`config.mk`:
```
export PLATFORM = asap7
export DESIGN_NAME = instr_fetch_flat
export DESIGN_NICKNAME = d
export VERILOG_FILES = /design/src/rtl/ifetch_pkg.sv /design/src/rtl/instr_fetch_if.sv /design/src/rtl/ifetch_fifo.sv /design/src/rtl/instr_fetch.sv /design/src/flat_wrapper.sv
export SDC_FILE = /design/constraint.sdc
export NUM_CORES = 1
export LEC_CHECK = 0
export CAP_MARGIN = 25
export CELL_PAD_IN_SITES_DETAIL_PLACEMENT = 0
export CELL_PAD_IN_SITES_GLOBAL_PLACEMENT = 2
export CORE_MARGIN = 1
export CORE_UTILIZATION = 43
export CORNER = TC
export CTS_CLUSTER_DIAMETER = 40
export DETAILED_ROUTE_END_ITERATION = 7
export DONT_BUFFER_PORTS = 1
export PLACE_DENSITY = 0.92
export SLEW_MARGIN = 25
export SYNTH_ARGS = -nofsm -noshare
export SYNTH_HDL_FRONTEND = slang
export SYNTH_SLANG_ARGS = --single-unit
export TNS_END_PERCENT = 30
```
`constraint.sdc`:
```
# times in ps, capacitances in fF
create_clock -name clk -period 680 [get_ports clk]
set_clock_uncertainty 5 [all_clocks]
set_input_delay 0 -clock clk [delete_from_list [all_inputs] [get_ports clk]]
set_output_delay 0 -clock clk [all_outputs]
set_load 1 [all_outputs]
```
`src/rtl/ifetch_pkg.sv`:
```
// ifetch_pkg: shared definitions for the instruction fetch stage.
//  - RV32I major opcodes (shared with the core)
//  - SYS_HALT_INSTR: word substituted for rejected opcodes when
//    IFETCH_OPCODE_CHECK_EN is defined
//  - fetch FSM state enum and prefetch FIFO entry struct
//  - opcode_legal(): opcodes accepted by the optional opcode check
package ifetch_pkg;

    localparam logic [6:0] OPC_LOAD   = 7'b000_0011;
    localparam logic [6:0] OPC_OP_IMM = 7'b001_0011;
    localparam logic [6:0] OPC_AUIPC  = 7'b001_0111;
    localparam logic [6:0] OPC_OP     = 7'b011_0011;
    localparam logic [6:0] OPC_LUI    = 7'b011_0111;
    localparam logic [6:0] OPC_BRANCH = 7'b110_0011;
    localparam logic [6:0] OPC_JALR   = 7'b110_0111;
    localparam logic [6:0] OPC_JAL    = 7'b110_1111;
    localparam logic [6:0] OPC_SYSTEM = 7'b111_0011;

    localparam logic [31:0] SYS_HALT_INSTR = 32'h0000_0073;

    typedef enum logic [1:0] {
        StIdle = 2'd0,
        StReq  = 2'd1,
        StWait = 2'd2
    } ifetch_state_e;

    typedef struct packed {
        logic [31:0] instr;
        logic [31:0] pc;
        logic        illegal;
    } fifo_entry_t;

    function automatic logic opcode_legal(input logic [6:0] opc);
        case (opc)
            OPC_OP, OPC_OP_IMM, OPC_LOAD, OPC_JAL, OPC_JALR,
            OPC_BRANCH, OPC_LUI, OPC_AUIPC, OPC_SYSTEM: return 1'b1;
            default:                                    return 1'b0;
        endcase
    endfunction

endpackage

```
`src/rtl/instr_fetch_if.sv`:
```
// instr_fetch_if: bundles the core-side fetch handshake and the instruction
// memory req/gnt/rvalid bus of instr_fetch.
//  master: the fetch stage (drives instr_* outputs and mem_req/mem_addr)
//  slave : the environment (core + instruction memory)
interface instr_fetch_if;
    // core side
    logic [31:0] fetch_pc_i;
    logic [31:0] instr_o;
    logic [31:0] instr_pc_o;
    logic        instr_valid_o;
    logic        instr_ready_i;
    logic        instr_illegal_o;
    // instruction memory side
    logic        mem_req_o;
    logic [31:0] mem_addr_o;
    logic        mem_gnt_i;
    logic        mem_rvalid_i;
    logic [31:0] mem_rdata_i;

    modport master (
        input  fetch_pc_i, instr_ready_i, mem_gnt_i, mem_rvalid_i, mem_rdata_i,
        output instr_o, instr_pc_o, instr_valid_o, instr_illegal_o, mem_req_o, mem_addr_o
    );

    modport slave (
        output fetch_pc_i, instr_ready_i, mem_gnt_i, mem_rvalid_i, mem_rdata_i,
        input  instr_o, instr_pc_o, instr_valid_o, instr_illegal_o, mem_req_o, mem_addr_o
    );
endinterface

```
`src/rtl/ifetch_fifo.sv`:
```
// ifetch_fifo: DEPTH-entry synchronous prefetch FIFO of fifo_entry_t.
//  clk, resetn : clock, async active-low reset
//  flush       : empty the FIFO at the next edge (wins over push/pop)
//  push/push_data, pop : write tail / retire head (both legal when full)
//  head, empty, count  : head entry, empty flag, occupancy
module ifetch_fifo
    import ifetch_pkg::*;
#(
    parameter  int unsigned DEPTH = 2,
    localparam int unsigned CNT_W = $clog2(DEPTH + 1)
) (
    input  logic             clk,
    input  logic             resetn,
    input  logic             flush,
    input  logic             push,
    input  fifo_entry_t      push_data,
    input  logic             pop,
    output fifo_entry_t      head,
    output logic             empty,
    output logic [CNT_W-1:0] count
);
    localparam int unsigned PTR_W = $clog2(DEPTH);

    fifo_entry_t      storage_q [DEPTH];
    logic [PTR_W-1:0] wr_ptr_q, rd_ptr_q;
    logic [CNT_W-1:0] count_q;

    always_ff @(posedge clk) begin
        if (push && !flush) storage_q[wr_ptr_q] <= push_data;
    end

    // DEPTH is a power of two, so pointers wrap by natural overflow.
    always_ff @(posedge clk or negedge resetn) begin
        if (!resetn) begin
            wr_ptr_q <= '0;
            rd_ptr_q <= '0;
            count_q  <= '0;
        end else if (flush) begin
            wr_ptr_q <= '0;
            rd_ptr_q <= '0;
            count_q  <= '0;
        end else begin
            if (push) wr_ptr_q <= wr_ptr_q + PTR_W'(1);
            if (pop)  rd_ptr_q <= rd_ptr_q + PTR_W'(1);
            count_q <= count_q + CNT_W'(push) - CNT_W'(pop);
        end
    end

    assign head  = storage_q[rd_ptr_q];
    assign empty = (count_q == '0);
    assign count = count_q;

endmodule

```
`src/rtl/instr_fetch.sv`:
```
// instr_fetch: fetch stage ahead of the RV32I core. Reads sequential words from
// instruction memory into a prefetch FIFO and presents {instr, pc} to the core.
// A fetch_pc_i that does not match the expected stream flushes and refetches.
//  clk, resetn : clock, async active-low reset
//  bus         : instr_fetch_if.master (core handshake + memory req/gnt/rvalid)
// Build option: IFETCH_OPCODE_CHECK_EN replaces words with unsupported opcodes
// by SYS_HALT_INSTR and flags them on instr_illegal_o.
module instr_fetch
    import ifetch_pkg::*;
#(
    parameter int unsigned DEPTH    = 2,
    parameter logic [31:0] RESET_PC = 32'h0000_0000
) (
    input  logic          clk,
    input  logic          resetn,
    instr_fetch_if.master bus
);
    localparam int unsigned    CNT_W      = $clog2(DEPTH + 1);
    localparam logic [CNT_W:0] DEPTH_C    = (CNT_W + 1)'(DEPTH);
    localparam logic [31:0]    RESET_ADDR = {RESET_PC[31:2], 2'b00};

    ifetch_state_e    state_q, state_d;
    logic [31:0]      nxt_addr_q, nxt_addr_d;   // next sequential fetch address
    logic [31:0]      pend_pc_q, pend_pc_d;     // address of the live outstanding read
    logic [31:0]      mem_addr_q, mem_addr_d;   // held on the bus while in StReq
    logic             discard_q, discard_d;     // outstanding read belongs to a dead stream
    fifo_entry_t      head, push_entry;
    logic             empty, push, pop, redirect, room, start_req, instr_valid;
    logic [CNT_W-1:0] count;
    logic [CNT_W:0]   count_nxt;
    logic [31:0]      expected_pc, fetch_addr;

    always_comb begin
        if (!empty)                                expected_pc = head.pc;
        else if (state_q == StWait && !discard_q) expected_pc = pend_pc_q;
        else                                       expected_pc = nxt_addr_q;
    end

    // A misaligned fetch_pc_i never matches, so it redirects to its aligned word.
    assign fetch_addr  = {bus.fetch_pc_i[31:2], 2'b00};
    assign redirect    = (bus.fetch_pc_i != expected_pc);
    assign instr_valid = !empty && !redirect;
    assign pop         = instr_valid && bus.instr_ready_i;
    assign push        = (state_q == StWait) && bus.mem_rvalid_i && !discard_q && !redirect;

    // Occupancy after this edge; a new request only goes out if its data has a slot.
    assign count_nxt = redirect ? '0 : ({1'b0, count} + (CNT_W + 1)'(push) - (CNT_W + 1)'(pop));
    assign room      = (count_nxt < DEPTH_C);

    always_comb begin
        push_entry.pc = pend_pc_q;
`ifdef IFETCH_OPCODE_CHECK_EN
        if (opcode_legal(bus.mem_rdata_i[6:0])) begin
            push_entry.instr   = bus.mem_rdata_i;
            push_entry.illegal = 1'b0;
        end else begin
            push_entry.instr   = SYS_HALT_INSTR;
            push_entry.illegal = 1'b1;
        end
`else
        push_entry.instr   = bus.mem_rdata_i;
        push_entry.illegal = 1'b0;
`endif
    end

    ifetch_fifo #(
        .DEPTH (DEPTH)
    ) u_fifo (
        .clk       (clk),
        .resetn    (resetn),
        .flush     (redirect),
        .push      (push),
        .push_data (push_entry),
        .pop       (pop),
        .head      (head),
        .empty     (empty),
        .count     (count)
    );

    always_comb begin
        state_d    = state_q;
        nxt_addr_d = nxt_addr_q;
        pend_pc_d  = pend_pc_q;
        mem_addr_d = mem_addr_q;
        discard_d  = discard_q;
        start_req  = 1'b0;

        unique case (state_q)
            StIdle: start_req = room;
            StReq: begin
                if (bus.mem_gnt_i) begin
                    state_d = StWait;
                    // A request orphaned by a redirect must not advance the stream.
                    if (!discard_q && !redirect) begin
                        pend_pc_d  = mem_addr_q;
                        nxt_addr_d = mem_addr_q + 32'd4;
                    end
                end
            end
            StWait: begin
                if (bus.mem_rvalid_i) begin
                    discard_d = 1'b0;
                    // Chain straight into the next request to sustain 1 instr / 2 cycles.
                    if (room) start_req = 1'b1;
                    else      state_d   = StIdle;
                end
            end
            default: state_d = StIdle;
        endcase

        if (redirect) begin
            nxt_addr_d = fetch_addr;
            if (state_q == StReq || (state_q == StWait && !bus.mem_rvalid_i)) discard_d = 1'b1;
        end

        if (start_req) begin
            state_d    = StReq;
            mem_addr_d = nxt_addr_d;
        end
    end

    always_ff @(posedge clk or negedge resetn) begin
        if (!resetn) begin
            state_q    <= StIdle;
            nxt_addr_q <= RESET_ADDR;
            pend_pc_q  <= '0;
            mem_addr_q <= '0;
            discard_q  <= 1'b0;
        end else begin
            state_q    <= state_d;
            nxt_addr_q <= nxt_addr_d;
            pend_pc_q  <= pend_pc_d;
            mem_addr_q <= mem_addr_d;
            discard_q  <= discard_d;
        end
    end

    assign bus.mem_req_o       = (state_q == StReq);
    assign bus.mem_addr_o      = mem_addr_q;
    assign bus.instr_valid_o   = instr_valid;
    assign bus.instr_o         = head.instr;
    assign bus.instr_pc_o      = head.pc;
    assign bus.instr_illegal_o = !empty && head.illegal;

endmodule

```
`src/flat_wrapper.sv`:
```
// flat-port wrapper written by rule: the top's interface ports become plain ports
module instr_fetch_flat import ifetch_pkg::*;
#(
    parameter int unsigned DEPTH    = 2,
    parameter logic [31:0] RESET_PC = 32'h0000_0000
)
  (clk, resetn, bus_fetch_pc_i, bus_instr_ready_i, bus_mem_gnt_i, bus_mem_rvalid_i, bus_mem_rdata_i, bus_instr_o, bus_instr_pc_o, bus_instr_valid_o, bus_instr_illegal_o, bus_mem_req_o, bus_mem_addr_o);
  instr_fetch_if bus_i ();
  input  logic clk;
  input  logic resetn;
  input wire logic [$bits(bus_i.fetch_pc_i)-1:0] bus_fetch_pc_i;
  input wire logic [$bits(bus_i.instr_ready_i)-1:0] bus_instr_ready_i;
  input wire logic [$bits(bus_i.mem_gnt_i)-1:0] bus_mem_gnt_i;
  input wire logic [$bits(bus_i.mem_rvalid_i)-1:0] bus_mem_rvalid_i;
  input wire logic [$bits(bus_i.mem_rdata_i)-1:0] bus_mem_rdata_i;
  output wire logic [$bits(bus_i.instr_o)-1:0] bus_instr_o;
  output wire logic [$bits(bus_i.instr_pc_o)-1:0] bus_instr_pc_o;
  output wire logic [$bits(bus_i.instr_valid_o)-1:0] bus_instr_valid_o;
  output wire logic [$bits(bus_i.instr_illegal_o)-1:0] bus_instr_illegal_o;
  output wire logic [$bits(bus_i.mem_req_o)-1:0] bus_mem_req_o;
  output wire logic [$bits(bus_i.mem_addr_o)-1:0] bus_mem_addr_o;
  assign bus_i.fetch_pc_i = bus_fetch_pc_i;
  assign bus_i.instr_ready_i = bus_instr_ready_i;
  assign bus_i.mem_gnt_i = bus_mem_gnt_i;
  assign bus_i.mem_rvalid_i = bus_mem_rvalid_i;
  assign bus_i.mem_rdata_i = bus_mem_rdata_i;
  assign bus_instr_o = bus_i.instr_o;
  assign bus_instr_pc_o = bus_i.instr_pc_o;
  assign bus_instr_valid_o = bus_i.instr_valid_o;
  assign bus_instr_illegal_o = bus_i.instr_illegal_o;
  assign bus_mem_req_o = bus_i.mem_req_o;
  assign bus_mem_addr_o = bus_i.mem_addr_o;
  instr_fetch #(.DEPTH(DEPTH), .RESET_PC(RESET_PC)) u_core (.clk(clk), .resetn(resetn), .bus(bus_i));
endmodule
```
### Word-level counts from Yosys, hierarchy flattened

Memory sizes are Yosys's and may differ from the RTL's.
Cells that the tools add are included.

| word-level totals | value |
|---|---|
| register bits after elaboration | 103 |
| memory bits (writable) | 128 |
| input port bits | 69 |
| output and inout bits | 99 |
| word-level logic and storage cells | 71 |
| memories kept | 1 |

Memory list:

| memory | depth | bits a word | rd ports | clocked after Yosys merged registers in | write ports | RTL line | source |
|---|---|---|---|---|---|---|---|
| u_core.u_fifo.storage_q | 2 | 64 | 1 | 0 | 1 | ifetch_fifo.sv:24 | `fifo_entry_t storage_q [DEPTH];` |

| cells by class | value |
|---|---|
| add/subtract/negate cells | 7 |
| $lt $le $gt $ge | 1 |
| equality and inequality tests | 7 |
| mux-type cells | 26 |
| reduce and logical (&&, ||, !) cells | 21 |

Operators with widths:

| operator | count |
|---|---|
| 32-bit two-way mux | 6 |
| 32-bit by 3-bit adder with 32-bit output, second input constant | 1 |
| 32-bit inequality test | 1 |
| 1-bit two-way mux | 12 |
| 2-bit two-way mux | 5 |
| 1-bit logical AND | 9 |
| 3-bit by 2-bit inequality test with 1-bit output, second input constant | 2 |
| 2-bit case mux with 3 select lines | 1 |
| 1-bit logical NOT | 4 |
| 2-bit logical NOT | 2 |
| 4-bit AND reduction | 1 |
| 2-bit nonzero test | 2 |
| 2-bit by 1-bit adder with 3-bit output | 1 |
| 3-bit by 2-bit less-than comparator with 1-bit output, second input constant | 1 |
| 3-bit two-way mux | 1 |
| 3-bit inequality test, second input constant | 1 |
| 3-bit AND reduction | 1 |
| 3-bit by 1-bit subtractor with 3-bit output | 1 |
| 1-bit adder, second input constant | 2 |
| 2-bit by 1-bit adder with 2-bit output | 1 |
| 2-bit by 1-bit == test with 1-bit output, second input constant | 1 |
| 2-bit == test, second input constant | 1 |
| 2-bit by 1-bit inequality test with 1-bit output, second input constant | 1 |
| 1-bit case mux with 2 select lines | 1 |
| other kinds (3) | 3 |

### Logic depth before layout (Yosys ltp)

Gate-level depths: netlist of run 1.

| depth | value |
|---|---|
| word-level depth | 16 |
| depth in mapped cells | 15 |
| mapped depth without buffers | 9 |

### By module

Synthesis of run 1 repeated with hierarchy kept, for this count alone.

| unflattened totals | value |
|---|---|
| cells, all modules | 1,417 |
| area total of the unflattened synthesis | 189.875 µm² |

Modules (own cells, without submodules):

| module | times used | cells an instance | area each (µm²) | seq. area each (µm²) |
|---|---|---|---|---|
| instr_fetch | 1 | 761 | 104.422 | 37.529 |
| ifetch_fifo | 1 | 656 | 85.453 | 39.424 |

### Worst setup path before layout of run 1

Ideal clock, no wire load.

| timing | value |
|---|---|
| path type | reg-to-reg |
| start | register u_core.state_q[0] |
| end | memory u_core.u_fifo.storage_q[0][55] (netlist bit) |
| setup time | 17.5 ps |
| data arrival time | 464.6 ps |
| setup slack | 192.9 ps |
| stages on the path, launching flop included | 15 |
| buffers on the path | 5 |
| clock period less this slack | 487.1 ps |
| cell sequence | DFFASRHQNx1 > BUFx4f > NAND2x2 > BUFx2 > OA31x2 > AO22x1 > XOR2x2 > OR5x1 > OR4x1 > OR3x1 > BUFx3 > BUFx6f > BUFx6f > NAND2x1 > OA21x2 |

| between the ends | value |
|---|---|
| word-level cells in the longest chain between the ends | 10 |
| elaborated cells between the ends (all ways) | 12 |
| those cells by class | 2 x eq/ne; 4 x mux; 6 x reduce/logical |

RTL lines:

| element | RTL line | source |
|---|---|---|
| start, declared | instr_fetch.sv:22 | `ifetch_state_e state_q, state_d;` |
| start signal, assigned | instr_fetch.sv:124 | `state_q <= StIdle;` |
| start signal, assigned | instr_fetch.sv:130 | `state_q <= state_d;` |
| 2-bit == test * | instr_fetch.sv:35, instr_fetch.sv:44 |  |
| 1-bit logical AND | instr_fetch.sv:35 | `else if (state_q == StWait && !discard_q) expected_pc = pend_pc_q;` |
| 32-bit two-way mux | instr_fetch.sv:35 |  |
| 32-bit two-way mux | instr_fetch.sv:34 | `if (!empty) expected_pc = head.pc;` |
| 32-bit inequality test | instr_fetch.sv:41 | `assign redirect = (bus.fetch_pc_i != expected_pc);` |
| 1-bit logical NOT | ifetch_fifo.sv:29, instr_fetch.sv:44 |  |
| 1-bit logical AND | instr_fetch.sv:44 | `assign push = (state_q == StWait) && bus.mem_rvalid_i && !discard_q && !redirect;` |
| 1-bit logical AND * | ifetch_fifo.sv:29 | `if (push && !flush) storage_q[wr_ptr_q] <= push_data;` |
| 1-bit two-way mux * | ifetch_fifo.sv:29 |  |
| 1-bit two-way mux (not written as such) * | ifetch_fifo.sv:29 |  |
| end, declared | ifetch_fifo.sv:24 |  |

Every way passes the cells marked *; elsewhere a longest branch is shown, timed or not.

### Worst setup path in the final report of run 1

| timing | value |
|---|---|
| start | register u_core.state_q[0] |
| end | memory u_core.u_fifo.storage_q[1][33] (netlist bit) |

The elaborated chain is that of the path after synthesis.

==> results.txt, run 1 <==
* Run status: finished clean
- Final weighted congestion in routability-driven placement: 0.5580
* Measured slew at the worst slew-check pin: about 210 ps
- Clock tree buffer depth: 3
- Cell Count Post-Placement: 1633
- TritonCTS built the clock tree.
* Layout area overhead: 19.26%
- Final non-filler cell area: 235.9 µm²
- Setup TNS after final layout: 0 ps
- Yosys warning total: 1
* Number of violations of the max-capacitance limit: 0
- After detailed routing, the average wire length per cell comes to about 2.5 µm.
* Start point of the critical path: u_core.state_q[0]
- Summing all placed instances gives a cell area of ~200 µm².
- The number of global-route vias before repair was between 10000 and 15000.
* Latest clock arrival within the worst-skew pair: roughly 89 ps
- The core region is 456.1 µm².
- In the finished design, the share of the clock period the worst path needs comes to 0.9621.
- Setup violations remaining at the end of the flow were counted as 0.
- The worst setup path is of the reg -> reg kind.
- Unrepaired setup endpoints after global routing: false
* Estimated wirelength of the detail-placed design: ~3400 µm
- In the routed layout, each cell is associated on average with a via count of approximately 7.4.
- The final count of pins violating max slew is 0.
- The root buffer cell chosen for the clock tree is BUFx8_ASAP7_75t_R.
* Net count reported at finish: 1966
- Power spread over the standard cell area amounts to ~4800 mW/mm².
* CP Data Arrival Time: ~730 ps
* Number of fill cells in the layout: around 2200
- In this run the vertical extent of the chip is between 20 and 25 µm.
- Data on the critical path is required at its endpoint by around 750 ps.
- During placement, the flow inserted port buffers numbering 0.
- Non-filler instance count after layout: around 2100
* Synthesized flop and latch total: about 230
* Overflow left after global routing: 0
- Clock sink count: around 230
- Wire length on M2: 1920 µm
* Critical path endpoint category: register
- Pin count of the biggest net entering global routing: ~100
* Cell area after synthesis: 197.8 µm²
- The floorplan has between 70 and 80 rows.
- Post-CTS clock slew at the launch and capture registers of the worst setup and hold paths: ~17 ps
* Wire length on M3: approximately 2400 µm
- Nature of the critical path startpoint: register
* ANT cells: 0
- Syn_area_per_cell: between 0.1 and 0.15 µm²
- The number of hold-slack violations in the final timing report came to 0.
- Overall power after layout: 1.135 mW
- Post-Route WL: 5103 µm
* Length of routed M4 wiring: ~610 µm
- Slowest Stage Delay on Critical Path: 91 ps
- Of the synthesized area, sequential elements account for 0.3861.
- After detailed routing, the number of remaining DRC violations is 0.
- Of the cells placed in the final design, the portion with a size suffix greater than 1 is 0.4441.
- Count of mapped cells out of synthesis: approximately 1500
* HP Class: in -> reg
- The number of clock buffers added by TritonCTS is 15.
- After detailed routing, no signal wire sits above M5.
- Setup slack on the critical path of the routed design comes to 25.79 ps.
* Starting density of the core: 0.4337
- In this run the number of H-tree levels came out at 1.
- Summed over all cells, the static leakage comes to roughly 210 nW.
- Before CTS, the worst setup slack after placement is 68.02 ps.
- The signal on the critical path passes through NAND2x2 > BUFx6f > OAI21x1 > AO221x1 > AO22x1 > OR5x1 > OR4x1 > NOR3x1 > BUFx10 > NOR2x1 > AO21x1 > BUFx2.
* Worst hold margin: just under 0.7 ps
* Area of the multi-input gates: around 100 µm²
* Number of library cell types mapped by synthesis: 37
- The worst-case IR drop observed on VDD is between 2 and 3 mV.
- Register area: ~76 µm²
- In this run the worst path has a maximum fanout of 98.
* Max-slew headroom: 0.3309
- The startpoint identified for the worst register-to-register timing path is u_core.state_q[0].
- The worst hold path begins at bus_mem_rdata_i[6].
- Die X: 23.45 µm
- Global-route total usage across every layer: 0.1064
- The first routing iteration left approximately 370 violations.
* Wire length of the first global-routing pass: 7540 µm
* Via count: 15254
- Commonest non-fill, non-tap cells in the layout: 408 x BUFx2_ASAP7_75t_R, 225 x OA21x2_ASAP7_75t_R, 176 x NAND2x1_ASAP7_75t_R, 150 x INVx1_ASAP7_75t_R, 128 x DFFHQNx1_ASAP7_75t_R
* Die area: between 500 and 600 µm²
- Detailed-routing iteration count for the pre-antenna-repair pass: 4
- Minimum period implied by the final worst setup slack: 654.2 ps
- Among all stages on the critical path, the largest delay is contributed by DFFASRHQNx1_ASAP7_75t_R.
- Once detail routing completed, the nets flagged for antenna violations numbered 0.
* Leading cell type in the layout, fill and taps excluded: BUFx2_ASAP7_75t_R
- Based on the critical path, the design can be clocked at up to roughly 1500 MHz.
- At the end of the flow the core is filled with cells to 0.5172.
- In this run the count of I/O pins placed on the die edge is about 170.
-- worst max-delay path, delay by kind of cell, from the launching register on --
family | cells | cell delay, ps
compound gates | 4 | 119
buf+inv | 3 | 107
flops | 1 | 91
simple gates | 5 | 262
-- area by class of cell --
class	count	area share
multi-input cells	960	0.4439
well taps	158	0.01953
tie cells	104	0.01928
flip-flops and latches	231	0.3237
clock buffers	23	0.02293
repair buffers	435	0.1418
clock inverters	2	0.0009271
inverters	150	0.02781
-- where the power goes --
group          switching [mW]  internal (mW)
logic                   0.193          0.163
clock network           0.146          0.165
registers              0.0568          0.411
-- routing by layer --
metal | global-route usage | up-vias
M7 | 0 | -
M6 | 0 | 0
M5 | 0.02334 | 0
M4 | 0.03747 | 119
M3 | 0.2053 | 1029
M2 | 0.2557 | 8348
M1 | - | 5758
-- synth_stat cells, drive strengths merged --
library cell	n	share of area
AND2	48	0.021
AND3	32	0.014
AND4	1	0.00052
AO21	64	0.028
AO22	19	0.013
AO221	26	0.019
AO32	2	0.0012
AO33	4	0.0029
AOI21	39	0.023
AOI211	14	0.012
AOI22	17	0.013
BUF	124	0.051
DFFASRHQN	103	0.20
DFFHQN	128	0.19
INV	150	0.033
NAND2	177	0.079
NAND3	8	0.0065
NOR2	54	0.024
NOR3	3	0.0024
OA21	225	0.12
OA211	19	0.011
OA22	1	0.00074
OA31	49	0.054
OAI21	40	0.024
OAI22	1	0.00074
OR2	15	0.0066
OR3	49	0.022
OR4	18	0.0093
OR5	11	0.0065
TIEHI	1	0.00022
TIELO	1	0.00022
XNOR2	17	0.014
XOR2	7	0.0057
-- state kept, by name, indices dropped and copies added (netlist names) --
name                     count
u_core.u_fifo.wr_ptr_q       1
u_core.state_q               2
u_core.nxt_addr_q           32
u_core.u_fifo.storage_q    128
u_core.pend_pc_q            32
u_core.u_fifo.count          2
u_core.u_fifo.rd_ptr_q       1
u_core.bus.mem_addr_o       32
u_core.discard_q             1
-- logic make-up after synthesis --
family / count (synthesis) / synth area share
XOR/XNOR: 24 / 0.01946
other: 2 / 0.0004422
flip-flops: 231 / 0.3861
buffers and inverters: 274 / 0.08403
AO/OA/AOI/OAI: 520 / 0.3186
AND/OR/NAND/NOR: 416 / 0.1913
-- final timing paths --
check / endpoint / slack [ps] / cells after the start
worst min register to register: u_core.u_fifo.storage_q[0][11] / 52 / 1
worst min-delay path: u_core.u_fifo.storage_q[1][38] / 0.7 / 6
worst max register to register: u_core.u_fifo.storage_q[1][33] / 26 / 12
min in group asynchronous: u_core.bus.mem_addr_o[8] / 14 / 7
worst max-delay path: u_core.u_fifo.storage_q[1][33] / 26 / 12
max in group asynchronous: u_core.bus.mem_addr_o[28] / 578 / 7
-- what timing repair did --
item                                   4_1_cts  5_1_grt
endpoints found under the hold margin      236       70
setup endpoints to repair                    0        0
hold buffers                               334       71
setup buffers                                0        0
(Power assumes the default switching activity.)
==> run 2, diff against run 1 <==
==> constraint.sdc (replaced) <==
# times in ps, capacitances in fF
create_clock -name clk -period 680 [get_ports clk]
set_clock_uncertainty 5 [all_clocks]
set_input_delay 136 -clock clk [delete_from_list [all_inputs] [get_ports clk]]
set_output_delay 136 -clock clk [all_outputs]
set_load 2 [all_outputs]
==> run 2 against run 1 <==
Compared with the run above: first-iteration DRC count fell by 21%; sequential power barely moved; wire length fell by 8.8%; register-to-register slack better by 19 ps; power is 4.3% lower.
==> results.txt, run 2 (synthesized netlist as in run 1, its figures left out) <==
* Unrepaired setup endpoints after global routing: false
- Detail-routed via count per cell: 8.006 (+8.3%)
* Max-slew violation count: 0 (unchanged)
- The placement-stage worst setup slack was 60.12 ps (-7.899 ps).
* HP Class: in -> async
* Register area: 76.37 µm² (unchanged)
- The setup TNS was 0 ps (unchanged).
- The I/O pin count is 168 (unchanged).
- Starting density of the core: 0.4337 (unchanged)
- STA classifies the critical path endpoint as a primary output.
- The chip height was 23.45 µm (unchanged).
- Total leakage power: 180.9 nW (-14%)
- The cell area after layout was 206.5 µm² (-12%).
- The clock network latency to the later pin of the worst-skew pair was 86 ps (-2 ps).
- Clock tree from TritonCTS: done
* Max-slew headroom: 0.1671 (-0.1638)
* Length of routed M4 wiring: 579 µm (-5.4%)
- Net count reported at finish: 1568 (-20%)
* ANT cells: 0 (unchanged)
- Slowest cell on the critical path: DFFASRHQNx1_ASAP7_75t_R
- The port buffer count was 0 (unchanged).
* Clock sink count: 231 (unchanged)
* Top reg by flops: u_core.u_fifo.storage_q
- Max VDD drop: 2.541 mV (-11%)
* Maximum fanout along the worst path: 51 (-48%)
- The flow ran to the end, and the final reports show no timing, DRC or antenna violations.
- Post-Route Utilization: 0.4527 (-0.06454)
* Wire length of the first global-routing pass: 6891 µm (-8.6%)
- The detailed-routing iteration count for the pre-antenna-repair pass came to 4 (unchanged).
- Measured slew at the worst slew-check pin: 266.5 ps (+52.41 ps)
* Standard cell area after detailed placement: 200.6 µm² (about the same)
- The M2 routed wirelength after detailed routing is 1786 µm (-7.0%).
- Buffer cell driving the clock tree root: BUFx8_ASAP7_75t_R
- Final worst-path setup slack: 9.464 ps (-16.33 ps)
- PD cells: 5259 mW/mm² (+9.3%)
- The level count of the clock H-tree was 1 (unchanged).
- Std-Cell Core Area: 456.1 µm² (unchanged)
- The fraction of layout instances using a drive strength above 1 came to 0.2986 (-0.1455).
* Wire length on M3: 2092 µm (-12%)
- The number of core rows was 79 (unchanged).
- Category of the critical setup timing path: reg -> out
- Leaving out fill and tap cells, the most frequent cells in the layout are 225 x OA21x2_ASAP7_75t_R, 176 x NAND2x1_ASAP7_75t_R, 150 x INVx1_ASAP7_75t_R, 128 x DFFHQNx1_ASAP7_75t_R.
* Global-route total usage across every layer: 0.09879 (-0.007630)
- The area of the die was 549.8 µm² (unchanged).
* Portion of the clock cycle consumed by the worst path in the final layout: 0.9861 (+0.02401)
- Minimum period implied by the final worst setup slack: 670.5 ps (+16.33 ps)
* Layout area overhead: 4.378%
* Number of setup violations in the final report: 0 (unchanged)
* Maximum frequency from static timing analysis: 1491 MHz (-2.4%)
* Via count: 13330 (-13%)
- Cell Count Post-Placement: 1636 (+0.18%)
- The half-perimeter wire length after detailed placement was 3470 µm (+0.96%).
- The sum of buffers and inverters on the critical path is 1 (-2).
* Final weighted congestion in routability-driven placement: 0.5791 (+3.8%)
* Remaining antenna violation count: 0 (unchanged)
* Die X: 23.45 µm (unchanged)
* Area of the multi-input gates: 104.8 µm² (about the same)
* Drt wl/cell: 2.796 µm (+13%)
- The required time reported for the critical path endpoint is 539 ps (-212 ps).
* Number of fill cells in the layout: 2223 (+2.6%)
- The worst hold slack across all endpoints is 20.30 ps (+19.62 ps).
* Number of violations of the max-capacitance limit: 0 (unchanged)
- Post-Route WL: 4655 µm (-8.8%)
* Family with the most delay on the worst path: simple AND/OR/NAND/NOR gates
- Nature of the critical path startpoint: register
- DRC violation count after routing: 0 (unchanged)
- The non-filler instance count after layout is 1665 (-19%).
* Leading cell type in the layout, fill and taps excluded: OA21x2_ASAP7_75t_R
- The maximum count of clock buffers along a single path came to 3 (unchanged).
* Cell-by-cell trace of the critical path: NAND2x2 > BUFx10 > OA21x2 > OR4x1 > AO33x2 > OR5x1 > OR4x2 > NOR2x2
* Overflow left after global routing: 0 (unchanged)
- Largest register FFs: 128 (unchanged)
- The initial detailed-routing violation count was 292 (-21%).
- Uppermost layer routed: M6
- Final Hold Viols: 0 (unchanged)
- The clock buffer count from CTS came to 15 (unchanged).
- The worst stage delay on the critical path is 73 ps (-18 ps).
- Overall power after layout: 1.086 mW (-4.3%)
- CP Data Arrival Time: 530 ps (-195 ps)
- The number of global-route vias before repair is 11689 (-13%).
- The largest net degree at the start of global routing came to 104 (unchanged).
- Post-CTS clock slew at the launch and capture registers of the worst setup and hold paths: 16 ps (about the same)
[run 2: routing by layer]
metal / vias up / global-route usage
M6: 0 / 0
M5: 2 / 0.02479
M4: 118 / 0.04034
M3: 846 / 0.1857
M2: 7402 / 0.2353
M7: - / 0
M1: 4962 / -
[run 2: final cells by class]
type | instances | area share
clock buffers | 22 | 0.02450
clock inverters | 3 | 0.001412
inverters | 150 | 0.03178
multi-input cells | 960 | 0.5076
flip-flops and latches | 231 | 0.3699
well taps | 158 | 0.02231
tie cells | 104 | 0.02203
repair buffers | 37 | 0.02048
[run 2: path summary, 6_finish.rpt]
kind / startpoint / endpoint / slack, ps / cells after the start
setup / recovery: u_core.discard_q / bus_instr_valid_o / 9 / 8
hold / removal: resetn / u_core.nxt_addr_q[7] / 20 / 0
setup reg to reg: u_core.discard_q / u_core.bus.mem_addr_o[27] / 44 / 11
hold reg to reg: u_core.pend_pc_q[29] / u_core.u_fifo.storage_q[0][29] / 55 / 1
max in group asynchronous: resetn / u_core.pend_pc_q[29] / 591 / 0
min in group clk: bus_mem_gnt_i / u_core.state_q[0] / 50 / 2
[run 2: power breakdown]
part | switching, mW | internal [mW]
registers | 0.0543 | 0.411
logic | 0.188 | 0.132
clock network | 0.145 | 0.154
[run 2: timing repair]
| item | CTS | global route |
|---|---|---|
| setup endpoints to repair | 1 | 1 |
| pin swaps | 0 | 2 |
| gates resized for setup | 0 | 2 |
| setup buffers | 1 | 1 |
| hold buffers | 0 | 0 |
